[src/rtl/mantissa_normalize_round.sv]
// Renormalise and round-to-nearest-even the mantissa_add_sub result; one transaction in flight, valid/ready on both sides.
// Define MANTISSA_NORM_LZC_EN for a single-cycle leading-zero shift; otherwise left shifts are bit-serial.
module mantissa_normalize_round #(
  parameter int MANTISSA_WIDTH = 23,
  parameter int EXPONENT_WIDTH = 8
) (
  input  logic                        clk,
  input  logic                        arst_n,
  input  logic                        in_valid,
  output logic                        in_ready,
  input  logic [MANTISSA_WIDTH+3:0]   in_mantissa,
  input  logic                        in_carry,
  input  logic [EXPONENT_WIDTH-1:0]   in_exponent,
  input  logic                        in_sign,
  output logic                        out_valid,
  input  logic                        out_ready,
  output logic [MANTISSA_WIDTH-1:0]   out_mantissa,
  output logic [EXPONENT_WIDTH-1:0]   out_exponent,
  output logic                        out_sign,
  output logic                        out_zero,
  output logic                        out_inexact,
  output logic                        out_underflow,
  output logic                        out_overflow
);

  localparam int MW  = MANTISSA_WIDTH;
  localparam int EW  = EXPONENT_WIDTH;
  localparam int WW  = MW + 5;
  localparam int EXW = EW + 1;
  localparam int HB  = MW + 3;

  typedef enum logic [1:0] {IDLE, NORM, ROUND, DONE} state_t;

  state_t          r_state, w_state_nxt;
  logic [WW-1:0]   r_w, w_w_nxt;
  logic [EXW-1:0]  r_e, w_e_nxt;
  logic            r_s, w_s_nxt;
  logic [MW-1:0]   r_mant, w_mant_nxt;
  logic [EW-1:0]   r_exp, w_exp_nxt;
  logic            r_zero, w_zero_nxt;
  logic            r_inexact, w_inexact_nxt;
  logic            r_underflow, w_underflow_nxt;
  logic            r_overflow, w_overflow_nxt;

  logic            w_inc;
  logic [MW+1:0]   w_sum;
  logic [MW:0]     w_m;
  logic [EXW-1:0]  w_e_rnd;
  logic            w_rnd_inexact;
  logic [EW-1:0]   w_exp_enc;
  logic            w_ovf;

  // Nearest-even: round up above half, or at exactly half when the kept LSB is odd.
  assign w_inc         = r_w[2] & (r_w[1] | r_w[0] | r_w[3]);
  assign w_sum         = {1'b0, r_w[HB:3]} + (MW+2)'(w_inc);
  assign w_m           = w_sum[MW+1] ? w_sum[MW+1:1] : w_sum[MW:0];
  assign w_e_rnd       = r_e + EXW'(w_sum[MW+1]);
  assign w_rnd_inexact = |r_w[2:0];
  assign w_exp_enc     = w_m[MW] ? w_e_rnd[EW-1:0] : '0;
  assign w_ovf         = (w_e_rnd >= {1'b0, {EW{1'b1}}});

`ifdef MANTISSA_NORM_LZC_EN
  logic [EXW-1:0]  w_lzc;
  logic [EXW-1:0]  w_emax1;
  logic [EXW-1:0]  w_shamt;

  always_comb begin
    w_lzc = '0;
    for (int i = 0; i <= HB; i++) begin
      if (r_w[i]) w_lzc = EXW'(HB - i);
    end
  end

  // Never shift the exponent below 1; the remainder stays denormal.
  assign w_emax1 = r_e - EXW'(1);
  assign w_shamt = (w_lzc < w_emax1) ? w_lzc : w_emax1;
`endif

  always_comb begin
    w_state_nxt     = r_state;
    w_w_nxt         = r_w;
    w_e_nxt         = r_e;
    w_s_nxt         = r_s;
    w_mant_nxt      = r_mant;
    w_exp_nxt       = r_exp;
    w_zero_nxt      = r_zero;
    w_inexact_nxt   = r_inexact;
    w_underflow_nxt = r_underflow;
    w_overflow_nxt  = r_overflow;
    case (r_state)
      IDLE: begin
        if (in_valid) begin
          w_w_nxt = {in_carry, in_mantissa};
          w_e_nxt = (in_exponent == '0) ? EXW'(1) : {1'b0, in_exponent};
          w_s_nxt = in_sign;
          if ({in_carry, in_mantissa} == '0) begin
            w_state_nxt     = DONE;
            w_mant_nxt      = '0;
            w_exp_nxt       = '0;
            w_zero_nxt      = 1'b1;
            w_inexact_nxt   = 1'b0;
            w_underflow_nxt = 1'b0;
            w_overflow_nxt  = 1'b0;
          end else begin
            w_state_nxt = NORM;
          end
        end
      end
      NORM: begin
        if (r_w[WW-1]) begin
          w_w_nxt     = {1'b0, r_w[WW-1:2], r_w[1] | r_w[0]};
          w_e_nxt     = r_e + EXW'(1);
          w_state_nxt = ROUND;
        end
`ifdef MANTISSA_NORM_LZC_EN
        else begin
          w_w_nxt     = r_w << w_shamt;
          w_e_nxt     = r_e - w_shamt;
          w_state_nxt = ROUND;
        end
`else
        else if (r_w[HB]) begin
          w_state_nxt = ROUND;
        end else if (r_e == EXW'(1)) begin
          w_state_nxt = ROUND;
        end else begin
          w_w_nxt = r_w << 1;
          w_e_nxt = r_e - EXW'(1);
        end
`endif
      end
      ROUND: begin
        w_e_nxt     = w_e_rnd;
        w_zero_nxt  = 1'b0;
        w_state_nxt = DONE;
        if (w_ovf) begin
          w_mant_nxt      = '0;
          w_exp_nxt       = '1;
          w_inexact_nxt   = 1'b1;
          w_underflow_nxt = 1'b0;
          w_overflow_nxt  = 1'b1;
        end else begin
          w_mant_nxt      = w_m[MW-1:0];
          w_exp_nxt       = w_exp_enc;
          w_inexact_nxt   = w_rnd_inexact;
          w_underflow_nxt = (w_exp_enc == '0) & (w_m != '0) & w_rnd_inexact;
          w_overflow_nxt  = 1'b0;
        end
      end
      DONE: begin
        if (out_ready) w_state_nxt = IDLE;
      end
      default: w_state_nxt = IDLE;
    endcase
  end

  always_ff @(posedge clk) begin
    if (!arst_n) begin
      r_state     <= IDLE;
      r_w         <= '0;
      r_e         <= '0;
      r_s         <= 1'b0;
      r_mant      <= '0;
      r_exp       <= '0;
      r_zero      <= 1'b0;
      r_inexact   <= 1'b0;
      r_underflow <= 1'b0;
      r_overflow  <= 1'b0;
    end else begin
      r_state     <= w_state_nxt;
      r_w         <= w_w_nxt;
      r_e         <= w_e_nxt;
      r_s         <= w_s_nxt;
      r_mant      <= w_mant_nxt;
      r_exp       <= w_exp_nxt;
      r_zero      <= w_zero_nxt;
      r_inexact   <= w_inexact_nxt;
      r_underflow <= w_underflow_nxt;
      r_overflow  <= w_overflow_nxt;
    end
  end

  assign in_ready      = (r_state == IDLE);
  assign out_valid     = (r_state == DONE);
  assign out_mantissa  = r_mant;
  assign out_exponent  = r_exp;
  assign out_sign      = r_s;
  assign out_zero      = r_zero;
  assign out_inexact   = r_inexact;
  assign out_underflow = r_underflow;
  assign out_overflow  = r_overflow;

endmodule

[config.mk]
export PLATFORM = asap7
export DESIGN_NAME = mantissa_normalize_round
export DESIGN_NICKNAME = d
export VERILOG_FILES = /design/src/rtl/mantissa_normalize_round.sv
export SDC_FILE = /design/constraint.sdc
export NUM_CORES = 1
export LEC_CHECK = 0
export BUFFER_PORTS_ARGS = -buffer_cell BUFx2_ASAP7_75t_R
export CAP_MARGIN = 15
export CORE_ASPECT_RATIO = 0.5
export CORE_MARGIN = 3
export CORE_UTILIZATION = 56
export CORNER = TC
export DETAILED_ROUTE_END_ITERATION = 8
export HOLD_SLACK_MARGIN = 6.0
export PLACE_DENSITY = 0.92
export SKIP_CTS_REPAIR_TIMING = 1
export SYNTH_ARGS = -nofsm -noshare
export SYNTH_HDL_FRONTEND = slang
export SYNTH_SLANG_ARGS = --single-unit
[constraint.sdc]
# times in ps, capacitances in fF
create_clock -name clk -period 1080 [get_ports clk]
set_clock_uncertainty 20 [all_clocks]
set_input_delay 108 -clock clk [delete_from_list [all_inputs] [get_ports clk]]
set_output_delay 108 -clock clk [all_outputs]
set_load 3 [all_outputs]
# [After elaboration in Yosys (flattened, before gate mapping)]
# Cells that the tools add are included.
[op_classes] addsub=4 n_mul=0 div_mod_pow=0 magnitude_cmp=1 eq_ne=10 shift=0 n_mux=39 bitwise_logic=5 reduce_logical=15
[ops] op="$mux 27" count=3
[ops] op="$mux 23" count=3
[ops] op="$pmux 28 s2" count=1
[ops] op="$pmux 23 s2" count=1
[ops] op="$mux 8" count=5
[ops] op="$mux 9" count=4
[ops] op="$logic_not 28->1" count=1
[ops] op="$mux 28" count=1
[ops] op="$pmux 9 s3" count=1
[ops] op="$add 24x1->25" count=1
[ops] op="$mux 24" count=1
[ops] op="$reduce_bool 24->1" count=1
[ops] op="$logic_not 8->1" count=2
[ops] op="$pmux 8 s2" count=1
[ops] op="$mux 2" count=6
[ops] op="$add 9x1->9" count=1
[ops] op="$add 9x1->9 const B" count=1
[ops] op="$eq 9x1->1 const B" count=1
[ops] op="$ge 9x8->1 const B" count=1
[ops] op="$sub 9x1->9 const B" count=1
[ops] op="$pmux 1 s2" count=4
[ops] op="$pmux 2 s4" count=1
[ops] op="$reduce_and 4->1" count=2
[ops] op="$mux 1" count=7
[ops] op="14 further kinds" count=23
[word_totals] regBits=75 latch_bits=0 mem_bits_rw=0 romBits=0 input_bits=41 out_inout_bits=38 elab_cells=85 n_memories=0

# [Logic depth before layout (Yosys ltp)]
# Gate-level depths: netlist (run 1).
[depth] word_depth=11 mapped_depth=10 ltp_nobuf=7

# [Least setup slack after synthesis (run 1)]
# Ideal clock, no wire load.
[synth_timing] path_type="register to register" start="reg r_w[18]" end="reg r_mant[10] (netlist: out_mantissa[10])" setup_ps=17.2 arrival_ps=365.8 t_required_ps=1042.8 path_slack_ps=677.0 stages_incl_launch_ff=10 path_cell_list="DFFHQNx1 OR4x1 OR4x1 BUFx2 OR3x1 NOR3x1 OR2x2 BUFx2 AO32x1 AND2x2"
[synth_via] elab_chain_len=5
[synth_lines] item="start, declared" line_no="35" rtl="logic [WW-1:0] r_w, w_w_nxt;"
[synth_lines] item="start signal, assigned" line_no="171" rtl="r_w <= w_w_nxt;"
[synth_lines] item="$add 24x1->25 (*)" line_no="55" rtl="assign w_sum = {1'b0, r_w[HB:3]} + (MW+2)'(w_inc);"
[synth_lines] item="$add 9x1->9" line_no="57" rtl="assign w_e_rnd = r_e + EXW'(w_sum[MW+1]);"
[synth_lines] item="$ge 9x8->1" line_no="60" rtl="assign w_ovf = (w_e_rnd >= {1'b0, {EW{1'b1}}});"
[synth_lines] item="$mux 23 (*)" line_no="136" rtl="if (w_ovf) begin"
[synth_lines] item="$pmux 23 s2 (*)" line_no="90" rtl="case (r_state)"
[synth_lines] item="end signal, assigned" line_no="174" rtl="r_mant <= w_mant_nxt;"
[synth_lines] item="end, declared" line_no="38" rtl="logic [MW-1:0] r_mant, w_mant_nxt;"
# Every way passes the cells marked *; elsewhere a longest branch is shown, timed or not.
# A chain may end at the register's enable or synchronous reset.

# [Final worst setup path (run 1)]
[layout_timing] start="reg r_w[2]" end="reg r_exp[3] (netlist: out_exponent[3])"
[layout_via] elab_chain_len=6
[layout_lines] item="$and 1x1->1 (*)" line_no="54" rtl="assign w_inc = r_w[2] & (r_w[1] | r_w[0] | r_w[3]);"
[layout_lines] item="$add 24x1->25 (*)" line_no="55"
[layout_lines] item="$add 9x1->9 or $mux 24 (tied branches)" line_no="57, 56"
[layout_lines] item="$ge 9x8->1 or $mux 8 (tied branches)" line_no="60, 59"
[layout_lines] item="$mux 8 (*)" line_no="136"
[layout_lines] item="$pmux 8 s2 (*)" line_no="90"
[layout_lines] item="end signal, assigned" line_no="175" rtl="r_exp <= w_exp_nxt;"
[layout_lines] item="end, declared" line_no="39" rtl="logic [EW-1:0] r_exp, w_exp_nxt;"
# Marks and branches as above.

==> results.cfg, run 1 <==
[placed_design]
pre_cts_ws_ps = 624
gp_congestion = 0.570
placed_area_um2 = 74.7
post-dp-hpwl_um = 1300
placed_cells = 673
portBuffers = 78

[clocking]
cts.path.max_buffers = 2
cts_buffers = 9
htree_levels = 3
path_clk_slew_ps = 26
clkSinkCount = 75
cts_tree = built
root_buffer = BUFx4
clkLatencyLatePin_ps = 66

[detailed_routing]
drt-m2-wl_um = 546
wl_m4_um = 248
vias = 5998
wl_per_cell_um = 2.55
wl_m3_um = 846
drc = 0
antenna_left = 0
wirelength_um = 1760
drt-pass1-iter-count = 5
viasPerCell = 8.71
drt_iter0_markers = 365

[finish]
nFillCells = 576
final_cells = 689
syn2layout_area_growth_pct = 9.42
design_area_um2 = 77.6
nets = 669
multi_input_area_um2 = 42.0
ff_latch_area_um2 = 21.9
diodes = 0
drive_gt1_share_pct = 37.6

[critical_path]
worstPathMaxFanout = 17
end_kind = register
cp-start-kind = register
worst_ep_arrival_time_ps = 503
worstSetupPathType = register to register
critical_path_required_ps = 1122

[floorplan]
initial_core_util_pct = 59.1
die_area_um2 = 306
design.core.area_um2 = 120
die_h_um = 14.0
rows = 28
io_pins = 79
dieWidth_um = 21.9

[global_route]
grt_pass1_wl_um = 2650
grt_overflow = 0
busiest_layer = M2
grt_pass1_vias = 5207
use_m3_pct = 13.0
m2_usage_pct = 14.0
grt_max_degree = 77
grt_util_m4_pct = 2.15
track_usage_pct = 6.59

[power]
vdd_drop_max_uv = 1470
powerDensity_nw_per_um2 = 3920
p_leak_uw = 0.0676

[status]
outcome = finished clean

[synthesis]
synth_nets = 625
yosysWarnings = 1
synth-seq-area-share_pct = 30.8
syn_avg_cell_area_um2 = 0.121
ys_types = 32
netlist_instances = 584
syn_area_um2 = 70.9
ys_ff_latch = 75

[timing]
setup_viol = 0
finalSetupTns_ps = 0
max_slew_margin_pct = 27.5
max_clock_freq_ghz = 2.17
fin_crit_sh_pct = 42.7
rsz0062_at_grt = no
hold_slack_ps = 50.0
layout_setup_ws_ps = 619
maxSlewViolCount = 0
max_slew.worst_pin.slew_ps = 232
finalHoldViolCount = 0
period_minus_slack_ps = 461

[hold_path]
hold_path.class = register to register

[run]
maxCapViolations = 0
[flip-flops by register name, summed over array words and instances, names as in the netlist]
register / flops
out_exponent: 8
out_inexact: 1
out_mantissa: 23
out_overflow: 1
out_sign: 1
out_underflow: 1
out_zero: 1
r_e: 9
r_state: 2
r_w: 28
[power by group]
part	internal, uW	switching, uW	total (uW)
Sequential	98.4	16.8	115
Combinational	52.9	52.4	105
Clock	52.5	31.4	83.8
Total	204	101	304
[placed cells by master, fill, tap and decap left out, drive strengths merged, types with 28 or more instances in the layout]
cell type	n
AND2	43
AND3	31
AO221	34
AO32	35
BUF	93
DFFHQN	75
INV	81
NAND2	38
OA211	37
XNOR2	28
[cells by family after synthesis]
| logic type | count (synthesis) | share of synthesized area [%] |
|---|---|---|
| AND/OR/NAND/NOR | 181 | 23.4 |
| buffers and inverters | 125 | 9.89 |
| XOR/XNOR | 29 | 6.56 |
| flip-flops | 75 | 30.8 |
| AO/OA/AOI/OAI | 174 | 29.3 |
[synthesized netlist by cell type]
cell | count | area [um^2]
XNOR2x2 | 28 | 4.49
AO21x1 | 18 | 1.57
AND2x2 | 43 | 3.76
AND3x1 | 31 | 2.71
AOI21x1 | 2 | 0.233
AO222x2 | 1 | 0.175
OA31x2 | 1 | 0.219
AND5x1 | 2 | 0.233
NAND2x1 | 38 | 3.32
XOR2x2 | 1 | 0.160
BUFx3 | 1 | 0.0875
BUFx6f | 3 | 0.437
DFFHQNx1 | 75 | 21.9
OR3x1 | 18 | 1.57
OR4x1 | 23 | 2.35
NOR3x1 | 2 | 0.321
AOI221x1 | 1 | 0.204
OAI22x1 | 2 | 0.292
AND4x1 | 2 | 0.204
OA211x2 | 37 | 4.32
OR2x2 | 7 | 0.612
INVx1 | 80 | 3.50
OR3x2 | 1 | 0.102
BUFx2 | 41 | 2.99
AO32x1 | 35 | 4.08
OA33x2 | 1 | 0.146
AO221x1 | 34 | 4.96
OR5x1 | 6 | 0.700
NOR2x1 | 8 | 0.700
OAI21x1 | 18 | 2.10
OA21x2 | 23 | 2.35
AO22x1 | 1 | 0.131
[layer usage]
| metal | vias up | share of wire [%] |
|---|---|---|
| M3 | 589 | 48 |
| M4 | 114 | 14 |
| M1 | 2205 | - |
| M2 | 3086 | 31 |
| M6 | 0 | 0 |
| M7 | - | 0 |
| M5 | 4 | 6.4 |
[per-stage QoR]
step                power [uW]  util (%)
floorplan                  209         -
global placement           220      62.3
detailed placement         222      62.3
CTS                        303      64.6
global route               312      64.6
finish                     304      64.6
[worst paths after layout]
| kind | from | to | slack (ps) | depth (start not counted) |
|---|---|---|---|---|
| max | r_w[2]$_SDFFE_PN0P_ | out_exponent[3]$_SDFFE_PN0P_ | 619 | 7 |
| min | out_underflow$_SDFFE_PN0P_ | out_underflow$_SDFFE_PN0P_ | 50 | 2 |
| max reg2reg | r_w[2]$_SDFFE_PN0P_ | out_exponent[3]$_SDFFE_PN0P_ | 619 | 7 |
| min reg2reg | out_underflow$_SDFFE_PN0P_ | out_underflow$_SDFFE_PN0P_ | 50 | 2 |
[area by class of cell]
class | instances | area share (%)
Inverter | 80 | 4.51
Clock buffer | 15 | 3.55
Timing Repair Buffer | 78 | 7.33
Multi-Input combinational cell | 384 | 54.2
Sequential cell | 75 | 28.2
Clock inverter | 1 | 0.132
Tap cell | 56 | 2.10
[worst max-delay path, cell delays in order (launching register included)]
cell and delay [ps]:
DFFHQNx1 77, OR5x1 83, OR3x2 76, OR3x1 49, NOR3x1 21, OR2x2 47, NOR2x1 43, OA21x2 34
No activity file was read; power rests on OpenSTA's default activity.
==> run 2, diff against run 1 <==
- CORE_UTILIZATION: 56 -> 53
- PLACE_DENSITY: 0.92 -> 0.91
- clock period: 1080 -> 400 ps (I/O delays scaled with it)
==> results.cfg, run 2 (synthesized netlist as in run 1, its figures left out) <==
[status]
outcome = finished clean

[timing]
max_clock_freq_ghz = 2.55
hold_slack_ps = 10.2
maxSlewViolCount = 0
fin_crit_sh_pct = 98.0
rsz0062_at_grt = no
setup_viol = 0
finalHoldViolCount = 0
period_minus_slack_ps = 392
max_slew.worst_pin.slew_ps = 125
layout_setup_ws_ps = 8.03
max_slew_margin_pct = 60.9

[clocking]
cts_buffers = 9
path_clk_slew_ps = 25
cts.path.max_buffers = 2
htree_levels = 3
clkSinkCount = 75
root_buffer = BUFx4
clkLatencyLatePin_ps = 65
cts_tree = built

[detailed_routing]
antenna_left = 0
drt-pass1-iter-count = 4
drc = 0
viasPerCell = 8.35
wl_per_cell_um = 2.43
wirelength_um = 1810
drt_iter0_markers = 337
vias = 6224

[critical_path]
cp-start-kind = register
crit-reg2reg-launch = r_w[5]$_SDFFE_PN0P_
end_kind = register
worstPathMaxFanout = 8
crit_path_top_delay_cell = OR5x1
r2r_end = out_underflow$_SDFFE_PN0P_
critical_path_required_ps = 439
worst_ep_arrival_time_ps = 431
r2r_cells = 8
cp_common_cell = OR5x1
path_cells = OR5x1, BUFx3, OR4x1, XNOR2x2, AO21x1, OR5x1, OA211x2, AO32x1
max_stage_delay_ps = 61
crit_start = r_w[5]$_SDFFE_PN0P_
reg2reg_slack_ps = 8
worstSetupPathType = register to register

[placed_design]
gp_congestion = 0.575
placed_area_um2 = 78.7
post-dp-hpwl_um = 1380
pre_cts_ws_ps = 1.02
placed_cells = 718
portBuffers = 78

[finish]
mostFrequentLayoutCell = BUFx2
design_area_um2 = 81.4
syn2layout_area_growth_pct = 14.8
diodes = 0
largest_register_ffs = 28
final_cells = 745
final_util_pct = 63.7
nets = 723
final_cell_mix = 89 x BUFx2, 80 x INVx1, 75 x DFFHQNx1
drive_gt1_share_pct = 42.8
top_register = r_w

[floorplan]
design.core.area_um2 = 128
rows = 29
die_h_um = 14.2
io_pins = 79
die_area_um2 = 317
dieWidth_um = 22.4
initial_core_util_pct = 55.5

[global_route]
grt_pass1_vias = 5440
grt_pass1_wl_um = 2750
grt_max_degree = 53
track_usage_pct = 6.64
grt_overflow = 0

[hold_path]
whs_path_depth = 4
min_from = out_ready
min_to = r_state[1]$_SDFFE_PN0P_
hold_path.class = input port to register

[power]
vdd_drop_max_uv = 3200
powerDensity_nw_per_um2 = 9590
p_leak_uw = 0.0735

[run]
maxCapViolations = 0
-- run 2: final cells by class --
class / count / area [um^2]
Fill cell: 613 / 46.3
Tap cell: 58 / 1.69
Clock inverter: 2 / 0.175
Clock buffer: 14 / 1.63
Multi-Input combinational cell: 384 / 42.1
Sequential cell: 75 / 21.9
Timing Repair Buffer: 132 / 10.4
Inverter: 80 / 3.50
-- run 2: how the worst max path moves through the flow --
stage                                         to  slack (ps)  depth (start not counted)
floorplan             out_underflow$_SDFFE_PN0P_        -0.9                          9
global placement    out_exponent[4]$_SDFFE_PN0P_           8                          7
detailed placement  out_exponent[5]$_SDFFE_PN0P_           1                          7
CTS                    out_overflow$_SDFFE_PN0P_          -8                          7
global route          out_underflow$_SDFFE_PN0P_         0.7                          8
finish                out_underflow$_SDFFE_PN0P_           8                          8
-- run 2: through the flow --
step | setup TNS [ps] | power [uW]
after floorplan | -0.865 | 565
after global placement | 0 | 622
after detailed placement | 0 | 626
after CTS | -60.3 | 773
after global routing | 0 | 801
final | 0 | 780
-- run 2: layer usage --
metal	wire (um)	track usage, %	part of all wire [%]
M2	581	13.3	32
M3	905	14.0	50
M4	214	2.14	12
M5	113	2.66	6.2
M6	0	0	0
M7	0	0	0
-- run 2: power by group --
part	switching [uW]	total, uW	internal [uW]
Combinational	177	343	166
Clock	80.2	155	75.3
Sequential	16.6	282	265
-- run 2: critical path: cells and delay by family, from the launching register on --
family	cells	cell delay, ps
AO/OA/AOI/OAI	3	87
buffers and inverters	1	32
flip-flops	1	56
AND/OR/NAND/NOR	3	156
XOR/XNOR	1	34
